--- src/rtl/obstacle_spawner.sv ---
// Falling-obstacle table for the 2-Cars game: scrolls live slots once per frame,
// retires those that leave the screen and spawns new ones into random lanes.
module obstacle_spawner #(
    parameter int NUM_SLOTS = 8,
    parameter int SCREEN_H  = 480,
    parameter int SPEED     = 2,
    parameter int SPAWN_GAP = 96
) (
    input  logic       clk,
    input  logic       rst,
    input  logic       frame_tick,
    input  logic [4:0] rnd,
    input  logic       run,
    input  logic       clear,
    input  logic [3:0] rd_idx,
    output logic       rd_valid,
    output logic [1:0] rd_lane,
    output logic       rd_kind,
    output logic [9:0] rd_y,
    output logic       busy,
    output logic       exit_pulse,
    output logic [1:0] exit_lane,
    output logic       exit_kind,
    output logic       spawn_drop,
    output logic       overrun
);
    localparam int IDX_W = (NUM_SLOTS > 1) ? $clog2(NUM_SLOTS) : 1;
    localparam logic [IDX_W-1:0] LAST_IDX = IDX_W'(NUM_SLOTS - 1);

    typedef enum logic [1:0] {IDLE, SCAN, SPAWN} state_t;

    state_t           state_q, state_d;
    logic [IDX_W-1:0] idx_q, idx_d;
    logic [9:0]       gap_q, gap_d;
    logic             valid_q [NUM_SLOTS];
    logic             valid_d [NUM_SLOTS];
    logic [1:0]       lane_q  [NUM_SLOTS];
    logic [1:0]       lane_d  [NUM_SLOTS];
    logic             kind_q  [NUM_SLOTS];
    logic             kind_d  [NUM_SLOTS];
    logic [9:0]       y_q     [NUM_SLOTS];
    logic [9:0]       y_d     [NUM_SLOTS];

    logic       rd_valid_q, rd_valid_d;
    logic [1:0] rd_lane_q, rd_lane_d;
    logic       rd_kind_q, rd_kind_d;
    logic [9:0] rd_y_q, rd_y_d;
    logic       busy_q, busy_d;
    logic       exit_pulse_q, exit_pulse_d;
    logic [1:0] exit_lane_q, exit_lane_d;
    logic       exit_kind_q, exit_kind_d;
    logic       spawn_drop_q, spawn_drop_d;
    logic       overrun_q, overrun_d;

    logic             free_found;
    logic [IDX_W-1:0] free_idx;
    logic [10:0]      ny;

    function automatic logic [9:0] sat_gap_add(input logic [9:0] g);
        logic [10:0] s;
        s = {1'b0, g} + 11'(SPEED);
        return (s > 11'd1023) ? 10'd1023 : s[9:0];
    endfunction

    always_comb begin
        state_d      = state_q;
        idx_d        = idx_q;
        gap_d        = gap_q;
        for (int i = 0; i < NUM_SLOTS; i++) begin
            valid_d[i] = valid_q[i];
            lane_d[i]  = lane_q[i];
            kind_d[i]  = kind_q[i];
            y_d[i]     = y_q[i];
        end
        exit_pulse_d = 1'b0;
        exit_lane_d  = exit_lane_q;
        exit_kind_d  = exit_kind_q;
        spawn_drop_d = 1'b0;
        overrun_d    = overrun_q;

        // Lowest-index free slot wins, so scan downward and keep the last hit.
        free_found = 1'b0;
        free_idx   = '0;
        for (int i = NUM_SLOTS - 1; i >= 0; i--) begin
            if (!valid_q[i]) begin
                free_found = 1'b1;
                free_idx   = IDX_W'(i);
            end
        end
        ny = {1'b0, y_q[idx_q]} + 11'(SPEED);

        if (frame_tick && run && state_q != IDLE)
            overrun_d = 1'b1;

        case (state_q)
            IDLE: begin
                if (frame_tick && run) begin
                    state_d = SCAN;
                    idx_d   = '0;
                end
            end
            SCAN: begin
                if (valid_q[idx_q]) begin
                    if (ny >= 11'(SCREEN_H)) begin
                        valid_d[idx_q] = 1'b0;
                        exit_pulse_d   = 1'b1;
                        exit_lane_d    = lane_q[idx_q];
                        exit_kind_d    = kind_q[idx_q];
                    end else begin
                        y_d[idx_q] = ny[9:0];
                    end
                end
                if (idx_q == LAST_IDX) begin
                    gap_d   = sat_gap_add(gap_q);
                    state_d = SPAWN;
                end else begin
                    idx_d = idx_q + 1'b1;
                end
            end
            SPAWN: begin
                if (gap_q >= 10'(SPAWN_GAP)) begin
                    if (free_found) begin
                        valid_d[free_idx] = 1'b1;
                        lane_d[free_idx]  = rnd[1:0];
                        kind_d[free_idx]  = rnd[2];
                        y_d[free_idx]     = '0;
                        gap_d             = '0;
                    end else begin
                        spawn_drop_d = 1'b1;
                    end
                end
                state_d = IDLE;
            end
            default: state_d = IDLE;
        endcase

        busy_d = (state_d != IDLE);

        if ({1'b0, rd_idx} < 5'(NUM_SLOTS)) begin
            rd_valid_d = valid_q[rd_idx[IDX_W-1:0]];
            rd_lane_d  = lane_q[rd_idx[IDX_W-1:0]];
            rd_kind_d  = kind_q[rd_idx[IDX_W-1:0]];
            rd_y_d     = y_q[rd_idx[IDX_W-1:0]];
        end else begin
            rd_valid_d = 1'b0;
            rd_lane_d  = '0;
            rd_kind_d  = 1'b0;
            rd_y_d     = '0;
        end

        // Restart flush overrides everything, including an in-flight scan.
        if (clear) begin
            state_d = IDLE;
            idx_d   = '0;
            gap_d   = 10'(SPAWN_GAP);
            for (int i = 0; i < NUM_SLOTS; i++) begin
                valid_d[i] = 1'b0;
                lane_d[i]  = '0;
                kind_d[i]  = 1'b0;
                y_d[i]     = '0;
            end
            exit_pulse_d = 1'b0;
            spawn_drop_d = 1'b0;
            overrun_d    = 1'b0;
            busy_d       = 1'b0;
            rd_valid_d   = 1'b0;
            rd_lane_d    = '0;
            rd_kind_d    = 1'b0;
            rd_y_d       = '0;
        end
    end

    always_ff @(posedge clk) begin
        if (rst) begin
            state_q      <= IDLE;
            idx_q        <= '0;
            gap_q        <= 10'(SPAWN_GAP);
            for (int i = 0; i < NUM_SLOTS; i++) begin
                valid_q[i] <= 1'b0;
                lane_q[i]  <= '0;
                kind_q[i]  <= 1'b0;
                y_q[i]     <= '0;
            end
            rd_valid_q   <= 1'b0;
            rd_lane_q    <= '0;
            rd_kind_q    <= 1'b0;
            rd_y_q       <= '0;
            busy_q       <= 1'b0;
            exit_pulse_q <= 1'b0;
            exit_lane_q  <= '0;
            exit_kind_q  <= 1'b0;
            spawn_drop_q <= 1'b0;
            overrun_q    <= 1'b0;
        end else begin
            state_q      <= state_d;
            idx_q        <= idx_d;
            gap_q        <= gap_d;
            for (int i = 0; i < NUM_SLOTS; i++) begin
                valid_q[i] <= valid_d[i];
                lane_q[i]  <= lane_d[i];
                kind_q[i]  <= kind_d[i];
                y_q[i]     <= y_d[i];
            end
            rd_valid_q   <= rd_valid_d;
            rd_lane_q    <= rd_lane_d;
            rd_kind_q    <= rd_kind_d;
            rd_y_q       <= rd_y_d;
            busy_q       <= busy_d;
            exit_pulse_q <= exit_pulse_d;
            exit_lane_q  <= exit_lane_d;
            exit_kind_q  <= exit_kind_d;
            spawn_drop_q <= spawn_drop_d;
            overrun_q    <= overrun_d;
        end
    end

    assign rd_valid   = rd_valid_q;
    assign rd_lane    = rd_lane_q;
    assign rd_kind    = rd_kind_q;
    assign rd_y       = rd_y_q;
    assign busy       = busy_q;
    assign exit_pulse = exit_pulse_q;
    assign exit_lane  = exit_lane_q;
    assign exit_kind  = exit_kind_q;
    assign spawn_drop = spawn_drop_q;
    assign overrun    = overrun_q;
endmodule

--- config.mk ---
export PLATFORM = asap7
export DESIGN_NAME = obstacle_spawner
export DESIGN_NICKNAME = d
export VERILOG_FILES = /design/src/rtl/obstacle_spawner.sv
export SDC_FILE = /design/constraint.sdc
export NUM_CORES = 1
export LEC_CHECK = 0
export BUFFER_PORTS_ARGS = -buffer_cell BUFx2_ASAP7_75t_R
export CORE_UTILIZATION = 60
export CORNER = WC
export DETAILED_ROUTE_END_ITERATION = 7
export GPL_TIMING_DRIVEN = 0
export PLACE_DENSITY = 0.79
export SLEW_MARGIN = 20
export SYNTH_ARGS = -nofsm -noshare
export SYNTH_HDL_FRONTEND = slang
export SYNTH_SLANG_ARGS = --single-unit
--- constraint.sdc ---
# times in ps, capacitances in fF
create_clock -name clk -period 1280 [get_ports clk]
set_input_delay 0 -clock clk [delete_from_list [all_inputs] [get_ports clk]]
set_output_delay 0 -clock clk [all_outputs]
set_load 1 [all_outputs]
==> run_results.csv, run 1 <==
group,metric,value,unit
run_status,status,"finished clean",
power_and_ir_drop,p_clk_share,42.3,%
routing,drc,0,
clocking,cts-htree-levels,4,
global_route,overflow,0,
setup_path,worst_ep_arrival_time,829,ps
logic_synthesis,synth-seq-area-share,34.7,%
setup_path,crit_path_end_kind,"flip-flop",
timing,max-slew-margin-rel,57.8,%
clocking,clock_latency,126,ps
clocking,postCtsSetupRepairBufs,0,
finish,num-nets-final,1177,
die,die_height,16.5,µm
finish,diodes,0,
die,die_w,16.5,µm
min_path,min_path_type,"primary input to flip-flop",
global_route,grt_max_degree,17,
setup_path,critPathMaxFanout,10,
die,initial_utilization,61.1,%
power_and_ir_drop,irDropWorstVdd,0.689,mV
die,row_count,53,
clocking,clk_pin_slew,25,ps
routing,ant_nets,0,
timing,final_hold_viol_count,0,
logic_synthesis,ys_seq_elements,150,
power_and_ir_drop,p_comb_share,8.2,%
global_route,busiest_layer,"M2",
routing,num_vias,10300,
global_route,first_global_vias,8533,
power_and_ir_drop,power.density,1620,nW/µm²
clocking,cts_tree,"built",
power_and_ir_drop,internal_power,0.000167,W
global_route,grt_first_pass_wirelength,4.72,mm
logic_synthesis,synth_area,126,µm²
timing,period_share,55.6,%
setup_path,start_kind,"flip-flop",
power_and_ir_drop,power_switching,0.0000543,W
timing,setup_violations,0,
clocking,cts_resized,0,
logic_synthesis,yosysWarnings,1,
placed_design,io_buffers,31,
setup_path,crit_top_cell,"BUFx3",
power_and_ir_drop,netSwitchingFraction,24.4,%
clocking,cts_buffers,17,
finish,synthToLayoutAreaGrowth,9.32,%
timing,slew_viol_final,0,
logic_synthesis,synth_nets,1103,
logic_synthesis,synth_cells,1089,
logic_synthesis,synth_cell_types,31,
timing,rsz0062_at_grt,"no",
routing,drt-total-wl,3.25,mm
setup_path,required,1397,ps
logic_synthesis,synth_top_area_cell,"DFFHQNx1",
die,dieArea,272,µm²
placed_design,gp_congestion,0.614,
power_and_ir_drop,p_seq_share,49.5,%
global_route,m4_usage,5.04,%
global_route,grt_usage,14.6,%
power_and_ir_drop,p_leak,2020,nW
timing,setup_tns,0,ps
finish,stdcell_count,1281,
setup_path,crit_buf_inv,4,
logic_synthesis,synth.area.top_cells,"DFFHQNx1, OA211x2, NAND2x1",
global_route,use_m2,35.3,%
setup_path,critPathKind,"flip-flop to flip-flop",
clocking,ctsRootBufferMaster,"BUFx4",
routing,wl_per_cell,2.53,µm
global_route,use_m3,27.7,%
job,cap_viol_max_count,0,
clocking,cts.path.max_buffers,2,
timing,fmax,1.41,GHz
routing,vias_per_cell,8.03,
routing,drt_iter0_drc,292,
timing,fin_worst_skew,8.93,ps
setup_path,slowest_delay,113,ps
logic_synthesis,postSynthAreaPerCell,0.116,µm²
clocking,clock_sinks,150,
finish,fin_util,66.8,%
setup_path,slowest_stage,"DFFHQNx1",
timing,tightestPinTransition,135,ps
die,design.core.area,206,µm²
finish,drive_above_1_share,38.8,%
placed_design,dp.cells,1226,
die,pin_count,35,
timing,layout_min_cycle_time,712,ps
routing,dr.pass1.iters,4,
logic_synthesis,synth.top_cell.area_share,34.7,%
timing,whs,9.62,ps
setup_path,worstPathCellList,"INVx1 > BUFx3 > AND2x2 > OA211x2 > OR4x1 > AND3x1 > AO21x2 > NAND2x2 > BUFx6f > AOI21x1 > AO32x1 > BUFx3",
placed_design,dp_hpwl,2.31,mm
setup_path,crit_family,"compound AO/OA/AOI/OAI gates",
==> worst reg2reg max path, stage by stage (launching register included) <==
cell	delay [ps]
DFFHQNx1	113
INVx1	38
BUFx3	52
AND2x2	45
OA211x2	58
OR4x1	80
AND3x1	46
AO21x2	53
NAND2x2	29
BUFx6f	42
AOI21x1	52
AO32x1	66
BUFx3	28
==> cells in the mapped netlist <==
cell,instances
INVx1,159
DFFHQNx1,150
NAND2x1,140
OA211x2,139
BUFx2,117
AO32x1,68
OR3x1,63
AO21x1,47
BUFx3,43
AND3x1,34
AND2x2,29
NOR2x1,17
OA21x2,15
AND4x1,12
AO221x1,9
OR2x2,9
AOI21x1,8
OR4x1,7
BUFx6f,4
XOR2x2,4
OA33x2,3
BUFx12f,2
OAI21x1,2
AND4x2,1
AO21x2,1
AO22x1,1
AO33x2,1
AOI211x1,1
NAND2x2,1
OAI22x1,1
XNOR2x2,1
==> path summary, 6_finish.rpt <==
path	from	end	slack, ps	depth (start not counted)
setup / recovery	flip-flop	y_q[6][5]	568	12
hold / removal	frame_tick	flip-flop	10	5
setup reg to reg	flip-flop	y_q[6][5]	568	12
hold reg to reg	y_q[5][9]	y_q[5][9]	102	2
==> sequential cells by signal, indices dropped and copies added, names as in the netlist, named ones only <==
signal      flops
busy            1
exit_kind       1
exit_lane       2
exit_pulse      1
gap_q           9
idx_q           3
kind_q          8
lane_q         16
overrun         1
rd_kind         1
rd_lane         2
rd_valid        1
rd_y           10
spawn_drop      1
state_q         2
valid_q         8
y_q            80
==> final cells by class <==
class	instances	area [µm²]
Buffer	166	13.4
Clock buffer	21	3.75
Multi-Input combinational cell	614	62.0
Clock inverter	10	0.904
Inverter	159	6.95
Sequential cell	150	43.7
Tap cell	106	3.09
Timing Repair Buffer	55	4.01
Fill cell	1177	68.5
==> timing repair <==
action | CTS | global route
hold buffers | 24 | 0
setup endpoints to repair | 0 | 0
hold endpoints to repair | 49 | 0
==> power by group through the flow <==
stage / sequential, W / combinational, W / clock, W
2_1_floorplan: 0.000114 / 0.0000129 / 0
3_3_place_gp: 0.000114 / 0.0000169 / 0
4_1_cts: 0.000110 / 0.0000179 / 0.0000941
3_5_place_dp: 0.000114 / 0.0000170 / 0
6_report: 0.000110 / 0.0000183 / 0.0000944
5_1_grt: 0.000110 / 0.0000187 / 0.0000979
==> per-layer routing <==
metal  wire (µm)  vias to the layer above
M7             0                        -
M6             0                        0
M5            86                        0
M4           616                      100
M3          1480                      948
M2          1070                     5401
M1             -                     3841
==> kinds of logic (layout without fill, tap and decap cells) <==
| logic type | count (synthesis) | in the layout | share of synthesized area [%] |
|---|---|---|---|
| xor+xnor | 5 | 5 | 0.636 |
| compound gates | 296 | 296 | 26.5 |
| simple gates | 313 | 313 | 22.0 |
| buf+inv | 325 | 411 | 16.1 |
| flops | 150 | 150 | 34.7 |
==> stage by stage <==
| step | power, W | setup WS [ps] | instance area [µm²] |
|---|---|---|---|
| 2_1_floorplan | 0.000127 | 684 | 126 |
| 3_3_place_gp | 0.000131 | 594 | 131 |
| 3_5_place_dp | 0.000131 | 592 | 131 |
| 4_1_cts | 0.000222 | 584 | 138 |
| 5_1_grt | 0.000227 | 556 | 138 |
| 6_report | 0.000223 | 568 | 138 |
==> cell usage in the layout (no fill, tap or decap), types with 3 or more instances in the layout <==
master    instances
OR4x1             7
AOI21x1           8
BUFx2           174
BUFx10           16
NOR2x1           17
BUFx3            43
OA21x2           15
XOR2x2            4
OA33x2            3
AO32x1           68
INVx5             3
AND3x1           34
OA211x2         139
INVx1           159
AO21x1           47
AND2x2           29
OR2x2             9
NAND2x1         140
AO221x1           9
DFFHQNx1        150
AND4x1           12
OR3x1            63
INVx3             5
BUFx6f            4
No activity file was read; power rests on OpenSTA's default activity.
==> run 2: changes to the inputs <==
==> constraint.sdc (replaced) <==
# times in ps, capacitances in fF
create_clock -name clk -period 660 [get_ports clk]
set_input_delay 0 -clock clk [delete_from_list [all_inputs] [get_ports clk]]
set_output_delay 0 -clock clk [all_outputs]
set_load 1 [all_outputs]
==> run_results.csv, run 2 (synthesis gave the netlist of run 1 again) <==
group,metric,value,unit
clocking,clk_pin_slew,24,ps
die,die_w,16.5,µm
timing,fin_worst_skew,8.50,ps
clocking,cts_buffers,17,
finish,largest_reg_flops,80,
finish,stdcell_count,1301,
clocking,clock_sinks,150,
timing,rsz0062_at_grt,"no",
routing,ant_nets,0,
die,die_height,16.5,µm
finish,num-nets-final,1197,
die,row_count,53,
setup_path,required,766,ps
run_status,status,"finished clean",
finish,diodes,0,
routing,drt-total-wl,3.34,mm
timing,fmax,1.53,GHz
die,design.core.area,206,µm²
global_route,grt_max_degree,17,
job,cap_viol_max_count,0,
routing,num_vias,10500,
timing,setup_violations,0,
setup_path,critPathMaxFanout,10,
routing,drt_iter0_drc,287,
setup_path,start_kind,"flip-flop",
power_and_ir_drop,power.density,3090,nW/µm²
finish,synthToLayoutAreaGrowth,10.9,%
timing,layout_min_cycle_time,655,ps
finish,nFillCells,1166,
setup_path,slowest_stage,"DFFHQNx1",
routing,wl_per_cell,2.56,µm
timing,layout_setup_ws,4.87,ps
clocking,cts_tree,"built",
die,initial_utilization,61.1,%
power_and_ir_drop,p_total,0.000432,W
setup_path,slowest_delay,107,ps
routing,vias_per_cell,8.07,
clocking,cts.path.max_buffers,2,
global_route,first_global_vias,8689,
setup_path,worstPathCellList,"INVx1 > BUFx2 > OA211x2 > OR3x1 > AND4x1 > NAND2x1 > AO21x2 > BUFx2 > AO21x1 > AND2x2 > AO32x1 > BUFx2",
setup_path,critPathKind,"flip-flop to flip-flop",
placed_design,dp.cells,1226,
setup_path,crit_family,"compound AO/OA/AOI/OAI gates",
timing,tightestPinTransition,130,ps
die,pin_count,35,
setup_path,crit_path_end_kind,"flip-flop",
setup_path,crit_top_cell,"BUFx2",
placed_design,placed_area,131,µm²
finish,layout_commonest_cell,"BUFx2",
finish,fin_area,140,µm²
placed_design,dp_hpwl,2.31,mm
clocking,cts-htree-levels,4,
timing,max-slew-margin-rel,59.3,%
timing,period_share,99.3,%
placed_design,io_buffers,31,
min_path,min_path_type,"primary input to flip-flop",
die,dieArea,272,µm²
finish,largest_register,"y_q",
timing,final_hold_viol_count,0,
setup_path,worst_ep_arrival_time,761,ps
setup_path,crit_buf_inv,4,
clocking,ctsRootBufferMaster,"BUFx4",
power_and_ir_drop,p_leak,2080,nW
finish,final_cell_mix,"BUFx2, INVx1, DFFHQNx1",
finish,drive_above_1_share,39.8,%
power_and_ir_drop,irDropWorstVdd,1.33,mV
placed_design,dp_slack,-27.6,ps
placed_design,gp_congestion,0.614,
routing,drc,0,
timing,slew_viol_final,0,
timing,whs,8.27,ps
routing,dr.pass1.iters,4,
global_route,grt_usage,14.9,%
global_route,grt_first_pass_wirelength,4.81,mm
global_route,overflow,0,
clocking,clock_latency,127,ps
[run 2: cell types whose count changed in the layout (fill, tap and decap cells not counted), sizes merged]
cell / change
AOI21: +3
BUF: +17
[run 2: layout make-up]
class | count | area [µm²] | share of cell area [%]
plain buffers | 166 | 13.6 | 9.74
clock buffers | 21 | 3.75 | 2.68
clock inverters | 10 | 0.904 | 0.647
inverters | 159 | 6.97 | 4.99
multi-input cells | 617 | 62.3 | 44.6
flip-flops and latches | 150 | 43.7 | 31.3
well taps | 106 | 3.09 | 2.21
repair buffers | 72 | 5.39 | 3.86
[run 2: where the power goes]
group,internal (W),switching (W),leakage [nW]
Sequential,0.000213,0.000000292,378
Combinational,0.0000144,0.0000192,1610
Clock,0.0000966,0.0000869,90.1
[run 2: path summary, 6_finish.rpt]
check / slack [ps] / from / depth (start not counted) / endpoint
worst max-delay path: 5 / flip-flop / 12 / y_q[5][3]
worst min-delay path: 8 / frame_tick / 5 / idx_q[2]
worst max register to register: 5 / flip-flop / 12 / y_q[5][3]
worst min register to register: 101 / y_q[1][9] / 2 / y_q[1][9]
[run 2: metal layers]
metal,wire length [µm],GRT usage [%]
M3,1500,28.2
M4,656,6.20
M7,0,0
M6,2,0
M2,1080,35.1
M5,99,3.63
[run 2: tightest hold or removal path: stages]
cell and delay [ps]:
BUFx2 24, NAND2x1 20, OR4x1 27, OA211x2 34, BUFx2 26
[run 2: metrics by stage]
step                utilization (%)  TNS (ps)
finish                         67.8         0
global route                   67.8         0
CTS                            67.3         0
detailed placement             63.7     -1409
global placement               63.7     -1273
floorplan                         -         0
[run 2: repair_timing]
action / 4_1_cts / 5_1_grt
hold buffers: 24 / 0
setup endpoints to repair: 69 / 55
setup buffers: 8 / 8
gates cloned: 3 / 1
resized for setup: 6 / 7
pin swaps: 6 / 3
hold endpoints to repair: 49 / 0
